<file path="config.mk">
export PLATFORM = ihp-sg13g2
export DESIGN_NAME = instr_sequencer
export DESIGN_NICKNAME = d
export VERILOG_FILES = /design/src/rtl/instr_sequencer.sv
export SDC_FILE = /design/constraint.sdc
export NUM_CORES = 1
export LEC_CHECK = 0
export ABC_AREA = 1
export BUFFER_PORTS_ARGS = -buffer_cell sg13g2_buf_2
export CAP_MARGIN = 20
export CORE_MARGIN = 24
export CORE_UTILIZATION = 35
export CTS_BUF_LIST = sg13g2_buf_16
export DETAILED_ROUTE_END_ITERATION = 12
export GPL_ROUTABILITY_DRIVEN = 1
export PLACE_DENSITY = 0.68
export SLEW_MARGIN = 20
export SYNTH_ARGS = -nofsm -noshare
export SYNTH_HDL_FRONTEND = slang
export SYNTH_SLANG_ARGS = --single-unit
export TNS_END_PERCENT = 30
</file>
<file path="constraint.sdc">
create_clock -name clk -period 1.4 [get_ports clk]
set_input_delay 0.21 -clock clk [delete_from_list [all_inputs] [get_ports clk]]
set_output_delay 0.21 -clock clk [all_outputs]
set_load 0.03 [all_outputs]
</file>
<file path="src/rtl/instr_sequencer.sv">
// Fetch/execute sequencer for the single-cycle RV32I datapath: owns the PC, fetches over req/ack, strobes exec_en.
// Optional retired-instruction counter enabled by defining ARISCO_RETIRE_COUNT_EN.
module instr_sequencer #(
  parameter int unsigned           PC_WIDTH = 32,
  parameter logic [PC_WIDTH-1:0]   RESET_PC = '0
) (
  input  logic                clk,
  input  logic                rst_n,
  input  logic                run,
  input  logic                step,
  input  logic                clear,
  output logic                fetch_req,
  output logic [PC_WIDTH-1:0] fetch_addr,
  input  logic                fetch_ack,
  input  logic [31:0]         fetch_data,
  output logic [31:0]         instruction,
  output logic                exec_en,
  output logic                halted,
  output logic                illegal,
  output logic [PC_WIDTH-1:0] pc
`ifdef ARISCO_RETIRE_COUNT_EN
  ,output logic [31:0]        retired
`endif
);

  localparam logic [31:0] NOP    = 32'h0000_0013;
  localparam logic [31:0] EBREAK = 32'h0010_0073;

  typedef enum logic [1:0] {S_IDLE, S_FETCH, S_EXEC, S_HALT} state_e;

  state_e                state_q, state_d;
  logic [PC_WIDTH-1:0]   pc_q, pc_d;
  logic [31:0]           instr_q, instr_d;
  logic                  halted_q, halted_d;
  logic                  illegal_q, illegal_d;
  logic                  oneshot_q, oneshot_d;
  logic                  legal;

  always_comb begin
    unique case (instr_q[6:0])
      7'b0110011, 7'b0010011, 7'b0110111: legal = 1'b1;
      default:                            legal = 1'b0;
    endcase
  end

  // Outputs decoded from state only, so no input reaches them combinationally.
  assign fetch_req   = (state_q == S_FETCH);
  assign fetch_addr  = pc_q;
  assign exec_en     = (state_q == S_EXEC) && legal;
  assign instruction = instr_q;
  assign halted      = halted_q;
  assign illegal     = illegal_q;
  assign pc          = pc_q;

  always_comb begin
    state_d   = state_q;
    pc_d      = pc_q;
    instr_d   = instr_q;
    halted_d  = halted_q;
    illegal_d = illegal_q;
    oneshot_d = oneshot_q;
    if (clear) begin
      state_d   = S_IDLE;
      pc_d      = RESET_PC;
      instr_d   = NOP;
      halted_d  = 1'b0;
      illegal_d = 1'b0;
      oneshot_d = 1'b0;
    end else begin
      unique case (state_q)
        S_IDLE: begin
          if (run || step) state_d = S_FETCH;
          if (step)        oneshot_d = 1'b1;
        end
        S_FETCH: begin
          if (fetch_ack) begin
            instr_d = fetch_data;
            state_d = S_EXEC;
          end
        end
        S_EXEC: begin
          oneshot_d = 1'b0;
          if (legal) begin
            pc_d    = pc_q + PC_WIDTH'(4);
            state_d = (run && !oneshot_q) ? S_FETCH : S_IDLE;
          end else begin
            halted_d  = 1'b1;
            illegal_d = (instr_q != EBREAK);
            state_d   = S_HALT;
          end
        end
        default: ;
      endcase
    end
  end

  always_ff @(posedge clk or negedge rst_n) begin
    if (!rst_n) begin
      state_q   <= S_IDLE;
      pc_q      <= RESET_PC;
      instr_q   <= NOP;
      halted_q  <= 1'b0;
      illegal_q <= 1'b0;
      oneshot_q <= 1'b0;
    end else begin
      state_q   <= state_d;
      pc_q      <= pc_d;
      instr_q   <= instr_d;
      halted_q  <= halted_d;
      illegal_q <= illegal_d;
      oneshot_q <= oneshot_d;
    end
  end

`ifdef ARISCO_RETIRE_COUNT_EN
  logic [31:0] retired_q, retired_d;

  always_comb begin
    retired_d = retired_q;
    if (clear)        retired_d = '0;
    else if (exec_en) retired_d = retired_q + 32'd1;
  end

  always_ff @(posedge clk or negedge rst_n) begin
    if (!rst_n) retired_q <= '0;
    else        retired_q <= retired_d;
  end

  assign retired = retired_q;
`endif

endmodule
</file>
# Yosys cells after proc, flatten, opt, wreduce, memory -nomap -nowiden
# Index checks and enable logic that the tools add are counted.
word_totals:
  regBits: 69
  latchBits: 0
  mem_bits_rw: 0
  rom_bits: 0
  in_bits: 38
  output_inout_bits: 100
  elab_cells: 56
  memories: 0
classes:
  n_addsub: 1
  mul: 0
  n_div: 0
  order_cmp: 0
  eq_ne: 10
  n_shift: 0
  n_mux: 22
  n_bitwise: 0
  reduce_logical: 17
ops:
  columns: ["operator", "n"]
  rows:
  - ["two-way mux 32 bit", 6]
  - ["adder 32 x 3 -> 32 bit (second input constant)", 1]
  - ["!= test 32 x 21 -> 1 bit (second input constant)", 1]
  - ["equality test 7 x 6 -> 1 bit (second input constant)", 2]
  - ["two-way mux 1 bit", 10]
  - ["two-way mux 2 bit", 4]
  - ["AND reduction 2 bit", 4]
  - ["nonzero test 2 bit", 4]
  - ["equality test 7 x 5 -> 1 bit (second input constant)", 1]
  - ["!= test 3 bit (second input constant)", 2]
  - ["one-hot mux 2 bit (3 select lines)", 1]
  - ["nonzero test 4 bit", 1]
  - ["!= test 3 x 2 -> 1 bit (second input constant)", 1]
  - ["AND reduction 3 bit", 1]
  - ["nonzero test 3 bit", 1]
  - ["OR reduction 3 bit", 1]
  - ["equality test 2 x 1 -> 1 bit (second input constant)", 1]
  - ["equality test 2 bit (second input constant)", 1]
  - ["logical AND 1 bit", 2]
  - ["zero test 2 bit", 1]
  - ["!= test 2 bit (second input constant)", 1]
  - ["one-hot mux 1 bit (2 select lines)", 1]
  - ["zero test 1 bit", 1]
  - ["logical OR 1 bit", 1]

# Logic depth before layout (Yosys ltp)
# Gate-level depths: netlist of run 1.
logic_depth:
  word_depth: 6
  depth_mapped: 13
  ltp_nobuf: 13

# Worst setup path after synthesis of run 1
# Ideal clock, no wire load.
synth_timing:
  path_kind: "register to register"
  from: "register pc_q[3] (netlist: fetch_addr[3])"
  to: "register pc_q[21] (netlist: fetch_addr[21])"
  setup_time_ps: 130
  arrival_time_ps: 1467
  slack_ps: -196
  path_stages_with_launch: 12
  path_buffers: 0
  cell_sequence: "dfrbpq_1 > nand3_1 > inv_1 > nand4_1 > nor3_2 > nand3_1 > nor3_2 > nand3_1 > nor2_1 > and2_1 > nor2_1 > nor3_1"
synth_between:
  elab_chain_cells: 4
synth_lines:
  columns: ["element", "line", "source"]
  rows:
  - ["from (decl)", "32", "logic [PC_WIDTH-1:0] pc_q, pc_d;"]
  - ["from (signal assigned)", "107", "pc_q <= pc_d;"]
  - ["adder 32 x 3 -> 32 bit", "84", "pc_d = pc_q + PC_WIDTH'(4);"]
  - ["two-way mux 32 bit", "83", "if (legal) begin"]
  - ["two-way mux 32 bit", "70", "unique case (state_q)"]
  - ["two-way mux 32 bit", "62", "if (clear) begin"]
# Every way passes these cells. The select of a mux whose other input is x is not followed.
# A chain may end at the register's enable or synchronous reset.

# Worst setup path after layout of run 1
layout_timing:
  from: "register instr_q[0] (netlist: instruction[0])"
  to: "register pc_q[24] (netlist: fetch_addr[24])"
layout_between:
  elab_chain_cells: 5
layout_lines:
  columns: ["element", "line", "source"]
  rows:
  - ["from (decl)", "33", "logic [31:0] instr_q, instr_d;"]
  - ["from (signal assigned)", "108", "instr_q <= instr_d;"]
  - ["equality test 7 x 6 -> 1 bit / equality test 7 x 5 -> 1 bit (equally long branches)", "40", "unique case (instr_q[6:0])"]
  - ["OR reduction 3 bit *", "40", null]
  - ["two-way mux 1 bit *", "40", null]
  - ["nonzero test 2 bit (no line) *", null, null]
  - ["AND reduction 2 bit (no line) *", null, null]
# Every way passes the cells marked *; elsewhere a longest branch is shown, timed or not.

==> impl_results.md, run 1 <==
- Rel. slew slack: 90.8%
- Total number of vias: 3,319
- Crit path launch: instruction[0]
- Synth Instances: just under 400
- Fin crit period: between 1.5 and 2 ns
- FF-to-FF setup slack: -0.28 ns
- Pre-CTS WS: -0.194 ns
- Library cells used by synthesis: 21
- Final Max Slew Viols: 0
- Failing checks: fanout limit, setup timing
- CP max FO: 3
- Remaining global-route overflow: 0
- Buffers on Ports: 133
- Pin count of the biggest net entering global routing: 17
- Final period utilization: 120%
- Reg-to-reg startpoint: instruction[0]
- CTS tree: done
- Compound-Gate Fraction of Synth Area: under 10%
- Min Hold Slack: about 0.17 ns
- Core ar.: around 16,000 um2
- Clk root buf: buf_16
- Worst path arrival time: 1.77 ns
- Syn Std Cell Area: 5860 um2
- Startpoint type of the worst setup path: flip-flop
- Clock transition at path regs: 0.02 ns
- Max Root-Sink Buffers: 2
- Fin. Hold Viols: 0
- Post-Route Utilization: 53.7%
- Drt drc: 0
- CTS H-tree depth: 4
- Hold-fix buffers, CTS: 0
- Final ANT Viol Nets: 0
- Setup-failing EPs final: 14
- VDD IR max: about 9.6 mV
- Worst Min Path Start: fetch_data[19]
- Clock sink total: between 60 and 70
- Syn_area_per_cell: around 15 um2
- Status: finished with violations
- Sequential cell area: 3320 um2
- Post-synthesis mux area share: 0%
- CTS buffer count: 17
- N_taps: 0
- Setup crit end: fetch_addr[24]
- Area growth from synthesis to layout: 47.5%
- First-pass GRT wire length: 23,400 um
- WL final: around 16,000 um
- # nets final: roughly 660
- Slack of the critical path: -0.281 ns
- Starting density of the core: between 30% and 40%
- DIE WIDTH: around 180 um
- Sequential-to-total area share from yosys stat: between 50 and 60%
- Seq cells post-synth: 67
- Total Routing Usage GR: 6.69%
- Fmax: ~590 MHz
- Commonest non-fill, non-tap cell in the layout: buf_2
- Worst-Skew Late Latency: 0.21 ns
- Reg2Reg Depth: 13
- Worst hold path class: input pin to flip-flop
- Vias in the first global route: 3,392
- Final Wtd Congestion: about 0.58
- Critical path class: flip-flop to flip-flop
- Die area: roughly 31,000 um2
- Via-to-Cell Ratio: between 5 and 6
- Max-fanout violation count: 1
- Crit path capture type: flip-flop
- Fillers: just over 900
- Leakage: 527 nW
- XOR/XNOR Fraction of Synth Area: 0%
- Worst slew pin tran: ~0.23 ns
- Clock skew after layout: slightly above 0.006 ns
- Chip height: approximately 180 um
- IO Pins: around 140
- RSZ-0062 raised after global routing: yes
- Detailed Route Iter0 Violations: between 150 and 200
- R2R Path End: fetch_addr[24]
- # rows: 33
- Max-cap violations: 0
- Wirelength per Cell: around 25 um
- Antenna violations before repair: 0
- Ant diodes: 0
- Simple-gate share of the synthesized area: 25.1%
- Synth warn: 1
- Most frequent cells in the layout: 148 x buf_2, 99 x buf_1, 72 x inv_1, 47 x dfrbpq_1, 41 x o21ai_1
- 1st-pass router iterations: 4
- Largest family of logic cells by synthesized area: simple AND/OR/NAND/NOR gates
- Area occupied by multi-input gates: 2000 um2
- Pwr dens: between 700 and 800 nW/um2
- HPWL Detailed: roughly 13,000 um
- Fraction of layout cells with a size suffix above 1: 35.1%
- Critical path required time: around 1.5 ns
[report_power, final]
group	switching [mW]	internal, mW
clock network	0.693	1.78
logic	0.595	0.323
registers	0.0754	2.87
total	1.36	4.97
[through the flow]
step | setup TNS, ns | power [mW] | area, um2 | cells
floorplan | -0.894 | 3.46 | 5940 | 395
global placement | -0.768 | 3.85 | 7510 | 576
detailed placement | -1.63 | 3.87 | 7510 | 576
CTS | -1.43 | 6.37 | 8510 | 624
global route | -4.88 | 6.57 | 8640 | 630
finish | -2.66 | 6.34 | 8640 | 630
[layout make-up]
cell class,instances,share of cell area (%)
flip-flops and latches,67,38.4
clock inverters,14,0.882
tie cells,4,0.336
clock buffers,17,8.92
multi-input cells,215,23.1
repair buffers,249,24.2
inverters,64,4.16
[state kept, by name, indices dropped and copies added (netlist names)]
register	count
instruction	32
illegal	1
state_q	2
fetch_addr	30
oneshot_q	1
halted	1
[critical path, cell delays in order, from the launching register on]
cell      delay, ns
dfrbpq_2       0.18
nor2_2         0.06
nand2_2        0.06
nor2_2         0.08
nand4_1        0.10
buf_2          0.11
nor3_2         0.11
nand4_1        0.19
nor3_1         0.12
buf_2          0.12
nand4_1        0.17
nor3_2         0.13
nor2_1         0.07
nor2_1         0.06
[metal layers]
layer / track usage [%] / vias to the layer above / routed length, um
Metal2: 15.6 / 1495 / 7620
Metal4: 0 / 0 / 343
Metal1: - / 1752 / -
Metal5: 0 / - / 0
Metal3: 11.6 / 72 / 7870
[Yosys cell counts]
| library cell | n | area share [%] |
|---|---|---|
| nor3_1 | 26 | 4.0 |
| nand3_1 | 24 | 3.7 |
| nor4_1 | 7 | 1.3 |
| nand2_2 | 1 | 0.19 |
| nor3_2 | 3 | 0.84 |
| dfrbpq_1 | 67 | 56 |
| o21ai_1 | 41 | 6.3 |
| nand2b_1 | 2 | 0.31 |
| nand2_1 | 37 | 4.6 |
| and3_1 | 2 | 0.43 |
| nor2_1 | 40 | 5.0 |
| and4_1 | 2 | 0.50 |
| nor2_2 | 3 | 0.56 |
| tielo | 1 | 0.12 |
| buf_1 | 45 | 5.6 |
| inv_1 | 64 | 5.9 |
| nand4_1 | 10 | 1.9 |
| nand3b_1 | 2 | 0.43 |
| nor2b_1 | 6 | 0.93 |
| a21oi_1 | 6 | 0.93 |
| and2_1 | 3 | 0.46 |
[timing repair]
item                       in CTS  in global routing
setup buffers                  17                  7
setup endpoints to repair      15                 34
pin swaps                      10                 10
resized for setup               9                 24
[cells by family (layout without fill, tap and decap cells)]
logic type / after synthesis / in the layout
other: 1 / 4
buffers and inverters: 109 / 344
AOI/OAI and AO/OA: 47 / 47
DFF: 67 / 67
and+or+nand+nor: 168 / 168
[worst min path at each step]
| stage | to | slack, ns | depth (start not counted) |
|---|---|---|---|
| 6_report | instruction[19] | 0.17 | 3 |
| 3_5_place_dp | oneshot_q | 0.30 | 2 |
| 5_1_grt | instruction[15] | 0.15 | 3 |
| 3_3_place_gp | halted | 0.30 | 2 |
| 4_1_cts | instruction[19] | 0.15 | 3 |
| 2_1_floorplan | oneshot_q | 0.29 | 2 |
Note: power is estimated with default switching activity, not from simulation.
==> inputs of run 2 (changes only) <==
--- a/config.mk
+++ b/config.mk
@@ -10,9 +10,9 @@
 export CAP_MARGIN = 20
 export CORE_MARGIN = 24
-export CORE_UTILIZATION = 35
+export CORE_UTILIZATION = 45
 export CTS_BUF_LIST = sg13g2_buf_16
 export DETAILED_ROUTE_END_ITERATION = 12
 export GPL_ROUTABILITY_DRIVEN = 1
-export PLACE_DENSITY = 0.68
+export PLACE_DENSITY = 0.83
 export SLEW_MARGIN = 20
 export SYNTH_ARGS = -nofsm -noshare
==> constraint.sdc (replaced) <==
create_clock -name clk -period 1.4 [get_ports clk]
set_input_delay 0.14 -clock clk [delete_from_list [all_inputs] [get_ports clk]]
set_output_delay 0.14 -clock clk [all_outputs]
set_load 0.03 [all_outputs]
==> run 2 against run 1 <==
The flow still finishes with violations (fanout limit, setup timing). Flip-flop and latch count unchanged. Clock skew up 0.0017 ns. Register-to-register slack worse by 0.04 ns. Sequential power about the same. First-iteration DRC count up 39%. Non-clock buffer count down 11. Utilization up 16 points. Worst hold slack worse by 0.076 ns. Global-route usage up 1.5 points.
==> impl_results.md, run 2 (same netlist as run 1, synthesis figures left out) <==
- Status: finished with violations
- Failing checks: fanout limit, setup timing
- Max-cap violations: 0
- Max-fanout violation count: 1
- Slack of the critical path: -0.323 ns
- Crit path capture type: flip-flop
- Vias in the first global route: between 3,000 and 4,000
- Pwr dens: around 730 nW/um2
- Worst path arrival time: between 1.5 and 2 ns
- CTS tree: done
- Final Wtd Congestion: just under 0.6
- Setup_tns: -2.84 ns
- IO Pins: ~140
- Buffers on Ports: 133
- Startpoint type of the worst setup path: flip-flop
- WL final: roughly 16,000 um
- CP max FO: 4
- Total Routing Usage GR: 8.24%
- VDD IR max: just under 10 mV
- GR Layer Usage Metal2: between 10% and 20%
- Chip height: approximately 160 um
- Gr busiest metal: Metal2
- Final period utilization: 123%
- Leakage: about 310 nW
- Reg-to-reg startpoint: instruction[0]
- Worst path max stage delay: 0.18 ns
- Metal4 Use GR: less than 1%
- Fin. Hold Viols: 0
- Fmax: 580 MHz
- Clk root buf: buf_16
- Overall Power: 6.37 mW
- FF-to-FF setup slack: -0.32 ns
- Largest register FFs: 32
- CTS buffer count: 17
- 1st-pass router iterations: 4
- Final Max Slew Viols: 0
- Remaining global-route overflow: 0
- Area occupied by multi-input gates: 2040 um2
- Critical Path, Cell by Cell: nor2_2 > nand2_2 > nor2_2 > nand4_1 > nor3_2 > buf_1 > nand3_1 > nor3_2 > nand3_1 > buf_4 > nor3_2 > nand3_1 > nand2_1 > nor2_1
- N_taps: 0
- HPWL Detailed: ~12,000 um
- Family with the most delay on the worst path: simple AND/OR/NAND/NOR gates
- Clock transition at path regs: ~0.02 ns
- Worst-Skew Late Latency: around 0.21 ns
- Max Root-Sink Buffers: 2
- Via-to-Cell Ratio: between 5 and 6
- Worst hold endpoint: instruction[31]
- WP depth: 14
- Rel. slew slack: around nine tenths
- Area growth from synthesis to layout: 47.9%
- WP buf/inv: 2
- Wirelength per Cell: ~26 um
- Most frequent cells in the layout: 141 x buf_2, 90 x buf_1, 72 x inv_1, 48 x dfrbpq_1, 41 x o21ai_1
- Fin crit period: around 1.7 ns
- Final ANT Viol Nets: 0
- Clock sink total: 67
- Detailed Route Iter0 Violations: ~230
- Antenna violations before repair: 0
- Worst slew pin tran: around 0.23 ns
- Worst hold path class: input pin to flip-flop
- First-pass GRT wire length: approximately 24,000 um
- Core ar.: approximately 12,000 um2
- Ant diodes: 0
- R2R Path End: fetch_addr[24]
- # rows: 29
- CTS H-tree depth: 4
- Drt drc: 0
- Critical path's slowest cell: dfrbpq_2
- Sequential cell area: ~3300 um2
- Starting density of the core: between 40% and 50%
- Fraction of layout cells with a size suffix above 1: 36.8%
- Fillers: roughly 580
- Critical path class: flip-flop to flip-flop
- Commonest non-fill, non-tap cell in the layout: buf_2
- Critical path required time: roughly 1.5 ns
- Clock skew after layout: about 0.0078 ns
- Min Hold Slack: between 0.09 and 0.1 ns
- Pin count of the biggest net entering global routing: 17
- Total number of vias: ~3,300
- Worst Min Path Start: fetch_data[31]
- Die area: around 26,000 um2
- # nets final: ~650
- Setup-failing EPs final: 14
- Reg2Reg Depth: 14
- RSZ-0062 raised after global routing: yes
- DIE WIDTH: 162 um
- Crit path launch: instruction[0]
- Hold depth: 3
- Metal3 GRT Util: 14.2%
run 2: worst reg2reg max path, delay by kind of cell (launching register included):
kind	cells	stage delay, ns
AND/OR/NAND/NOR	12	1.22
buffers and inverters	2	0.22
flip-flops	1	0.18
run 2: metrics by stage:
step	util, %	setup WS [ns]	cell area (um2)	std cells
floorplan	-	-0.130	5940	395
global placement	60.0	-0.108	7480	571
detailed placement	60.0	-0.200	7480	571
CTS	68.4	-0.165	8530	623
global route	69.5	-0.451	8670	620
finish	69.5	-0.323	8670	620
run 2: report_power, final:
part	internal [mW]	switching [mW]
clock network	1.78	0.697
registers	2.87	0.0763
logic	0.339	0.605
total	4.99	1.38
run 2: how the worst max path moves through the flow:
stage / endpoint / slack (ns)
2_1_floorplan: fetch_addr[21] / -0.13
3_3_place_gp: fetch_addr[23] / -0.11
3_5_place_dp: fetch_addr[23] / -0.20
4_1_cts: fetch_addr[24] / -0.16
5_1_grt: fetch_addr[24] / -0.45
6_report: fetch_addr[24] / -0.32
run 2: what timing repair did:
item / 4_1_cts / 5_1_grt
hold buffers: 0 / 0
pin swaps: 7 / 15
hold endpoints to repair: 0 / 0
gates resized for setup: 11 / 35
setup buffers: 20 / 11
setup endpoints to repair: 15 / 37
run 2: routing by layer:
metal	routed length, um	up-vias
Metal5	3	-
Metal4	540	2
Metal3	7680	102
Metal2	7640	1474
Metal1	-	1737
run 2: layout make-up:
type	instances	share of cell area, %
multi-input combinational	215	23.5
sequential	67	38.3
tie	4	0.335
inverter	64	4.17
clock buffer	17	8.90
timing repair buffer	238	23.9
clock inverter	15	0.942
==> inputs of run 3 (changes only) <==
- ABC_AREA: 1 -> default
- CORE_UTILIZATION: 45 -> 46
==> run 3 against run 2 <==
The flow finishes with violations (fanout limit). Clock power hardly changed. Clock-buffer cell count is the same. Sequential share of layout area is 1.2 points higher. Critical path depth shrank 9. Largest power group unchanged. Area after synthesis rose by 4.5%. Sequential power shrank 8.5%. Combinational power is 66% lower.
==> impl_results.md, run 3 <==
- Status: finished with violations
- Failing checks: fanout limit
- Drt drc: 0
- CTS buffer count: 17
- # rows: 29
- Synth top cells by count: 67 x dfrbpq_1, 65 x nand2_1, 49 x buf_1
- Clock transition at path regs: 0.02 ns
- Commonest non-fill, non-tap cell in the layout: buf_2
- Seq cells post-synth: between 60 and 70
- First-pass GRT wire length: 23,300 um
- Worst hold path class: input pin to flip-flop
- Pin count of the biggest net entering global routing: 17
- RSZ-0062 raised after global routing: yes
- Sequential cell area: 3280 um2
- Antenna violations before repair: 0
- Min Hold Slack: 0.101 ns
- Cell taking the most area after synthesis: dfrbpq_1
- Fillers: approximately 620
- Final ANT Viol Nets: 0
- Ant diodes: 0
- Synth Instances: about 380
- Worst path arrival time: 1.18 ns
- Remaining global-route overflow: 0
- Fmax: between 700 and 800 MHz
- Pwr dens: about 660 nW/um2
- Placed Cells: between 500 and 600
- Library cells used by synthesis: 26
- 1st-pass router iterations: 4
- Yosys top cell area share: about 54%
- CTS tree: done
- N_taps: 0
- DIE WIDTH: 163 um
- Max-cap violations: 0
- Worst slew pin tran: between 0.2 and 0.3 ns
- Leakage: roughly 330 nW
- HPWL Detailed: approximately 13,000 um
- Fin. Hold Viols: 0
- Wirelength per Cell: 27.3 um
- Synth warn: 1
- Crit path capture type: primary output
- Most frequent cells in the layout: 140 x buf_2, 67 x dfrbpq_1, 65 x nand2_1, 59 x buf_1, 42 x a21oi_1
- Core ar.: 12,600 um2
- Fraction of layout cells with a size suffix above 1: about 29%
- CTS H-tree depth: 4
- Most frequent cell after synthesis: dfrbpq_1
- Clock skew after layout: 0.00471 ns
- Cell Count, Final, Fillers Out: between 500 and 600
- Critical path required time: roughly 1.3 ns
- Fin crit period: 1.32 ns
- Clk root buf: buf_16
- Rel. slew slack: about nine tenths
- Sequential-to-total area share from yosys stat: roughly 54%
- Total Routing Usage GR: 7.90%
- Dominant cells by area after synthesis: dfrbpq_1 54%, nand2_1 7.7%, a21oi_1 6.2%, buf_1 5.8%, nor2_1 4.9%
- Clock sink total: 67
- Chip height: roughly 160 um
- CP max FO: 5
- Startpoint type of the worst setup path: flip-flop
- Syn Std Cell Area: ~6100 um2
- IO Pins: 138
- Vias in the first global route: 3,322
- Area growth from synthesis to layout: 36.0%
- Final Max Slew Viols: 0
- Post-Route Utilization: between 60% and 70%
- Hold-fix buffers, CTS: 0
- Detailed Route Iter0 Violations: ~220
- # nets final: between 500 and 600
- Setup-failing EPs final: 0
- VDD IR max: between 10 and 15 mV
- Via-to-Cell Ratio: around 5.7
- WL final: around 15,000 um
- Syn_area_per_cell: roughly 16 um2
- Die area: approximately 27,000 um2
- Area occupied by multi-input gates: 2400 um2
- Total number of vias: between 3,000 and 4,000
- Final Wtd Congestion: between 0.5 and 0.6
- Largest register FFs: 32
- Final period utilization: 94.6%
- Max Root-Sink Buffers: 2
- Starting density of the core: between 40 and 50%
- Critical path class: flip-flop to primary output
- Buffers on Ports: 133
- Worst-Skew Late Latency: roughly 0.21 ns
- Max-fanout violation count: 1
- Most used DFF post-synth: dfrbpq_1
==> run 3: final cells by class <==
| type | count | area share (%) |
|---|---|---|
| Clock buffer | 17 | 9.26 |
| Clock inverter | 13 | 0.850 |
| Inverter | 11 | 0.719 |
| Multi-Input combinational cell | 254 | 28.8 |
| Sequential cell | 67 | 39.4 |
| Tie cell | 4 | 0.349 |
| Timing Repair Buffer | 200 | 20.6 |
==> run 3: power breakdown <==
| part | switching [mW] | total (mW) | internal [mW] |
|---|---|---|---|
| logic | 0.208 | 0.325 | 0.116 |
| clock network | 0.685 | 2.46 | 1.78 |
| registers | 0.0327 | 2.70 | 2.67 |
==> run 3: what timing repair did <==
action                     CTS  global route
setup buffers                0             4
gates resized for setup      0             4
setup endpoints to repair    0             9
==> run 3: kinds of logic after synthesis <==
group | count (synthesis) | synth area share, %
buf+inv | 62 | 7.08
mux | 4 | 1.19
xor+xnor | 19 | 4.51
compound gates | 53 | 7.94
flops | 67 | 53.6
other cells | 1 | 0.119
simple gates | 178 | 25.5
==> run 3: metal layers <==
metal / global-route usage [%] / vias up / wire, um
Metal3: 13.0 / 82 / 7190
Metal2: 19.2 / 1443 / 7910
Metal5: 0 / - / 6
Metal4: 0.0171 / 3 / 325
Metal1: - / 1671 / -
==> run 3: worst max-delay path: stages, from the launching register on <==
cell,delay [ns]
dfrbpq_1,0.18
or4_1,0.23
buf_1,0.12
nor4_2,0.16
buf_2,0.15
buf_2,0.13
==> run 3: path summary, 6_finish.rpt <==
| kind | start | to | slack (ns) | depth (start not counted) |
|---|---|---|---|---|
| setup / recovery | instruction[0] | exec_en | 0.08 | 5 |
| max in group asynchronous | rst_n | instruction[1] | 0.75 | 3 |
| setup reg to reg | instruction[0] | fetch_addr[20] | 0.08 | 6 |
| hold / removal | fetch_data[24] | instruction[24] | 0.10 | 3 |
| min in group asynchronous | rst_n | instruction[24] | 0.15 | 1 |
| hold reg to reg | oneshot_q | oneshot_q | 0.29 | 2 |
==> run 3: per-stage QoR <==
stage                     power [mW]  TNS (ns)  cell area (um2)  setup WS, ns
after floorplan                 2.88   -0.0797             6140       -0.0457
after global placement          3.03         0             7440         0.141
after detailed placement        3.04         0             7440        0.0996
after CTS                       5.51         0             8280        0.0228
after global routing            5.62   -0.0323             8330       -0.0267
final                           5.48         0             8330        0.0762
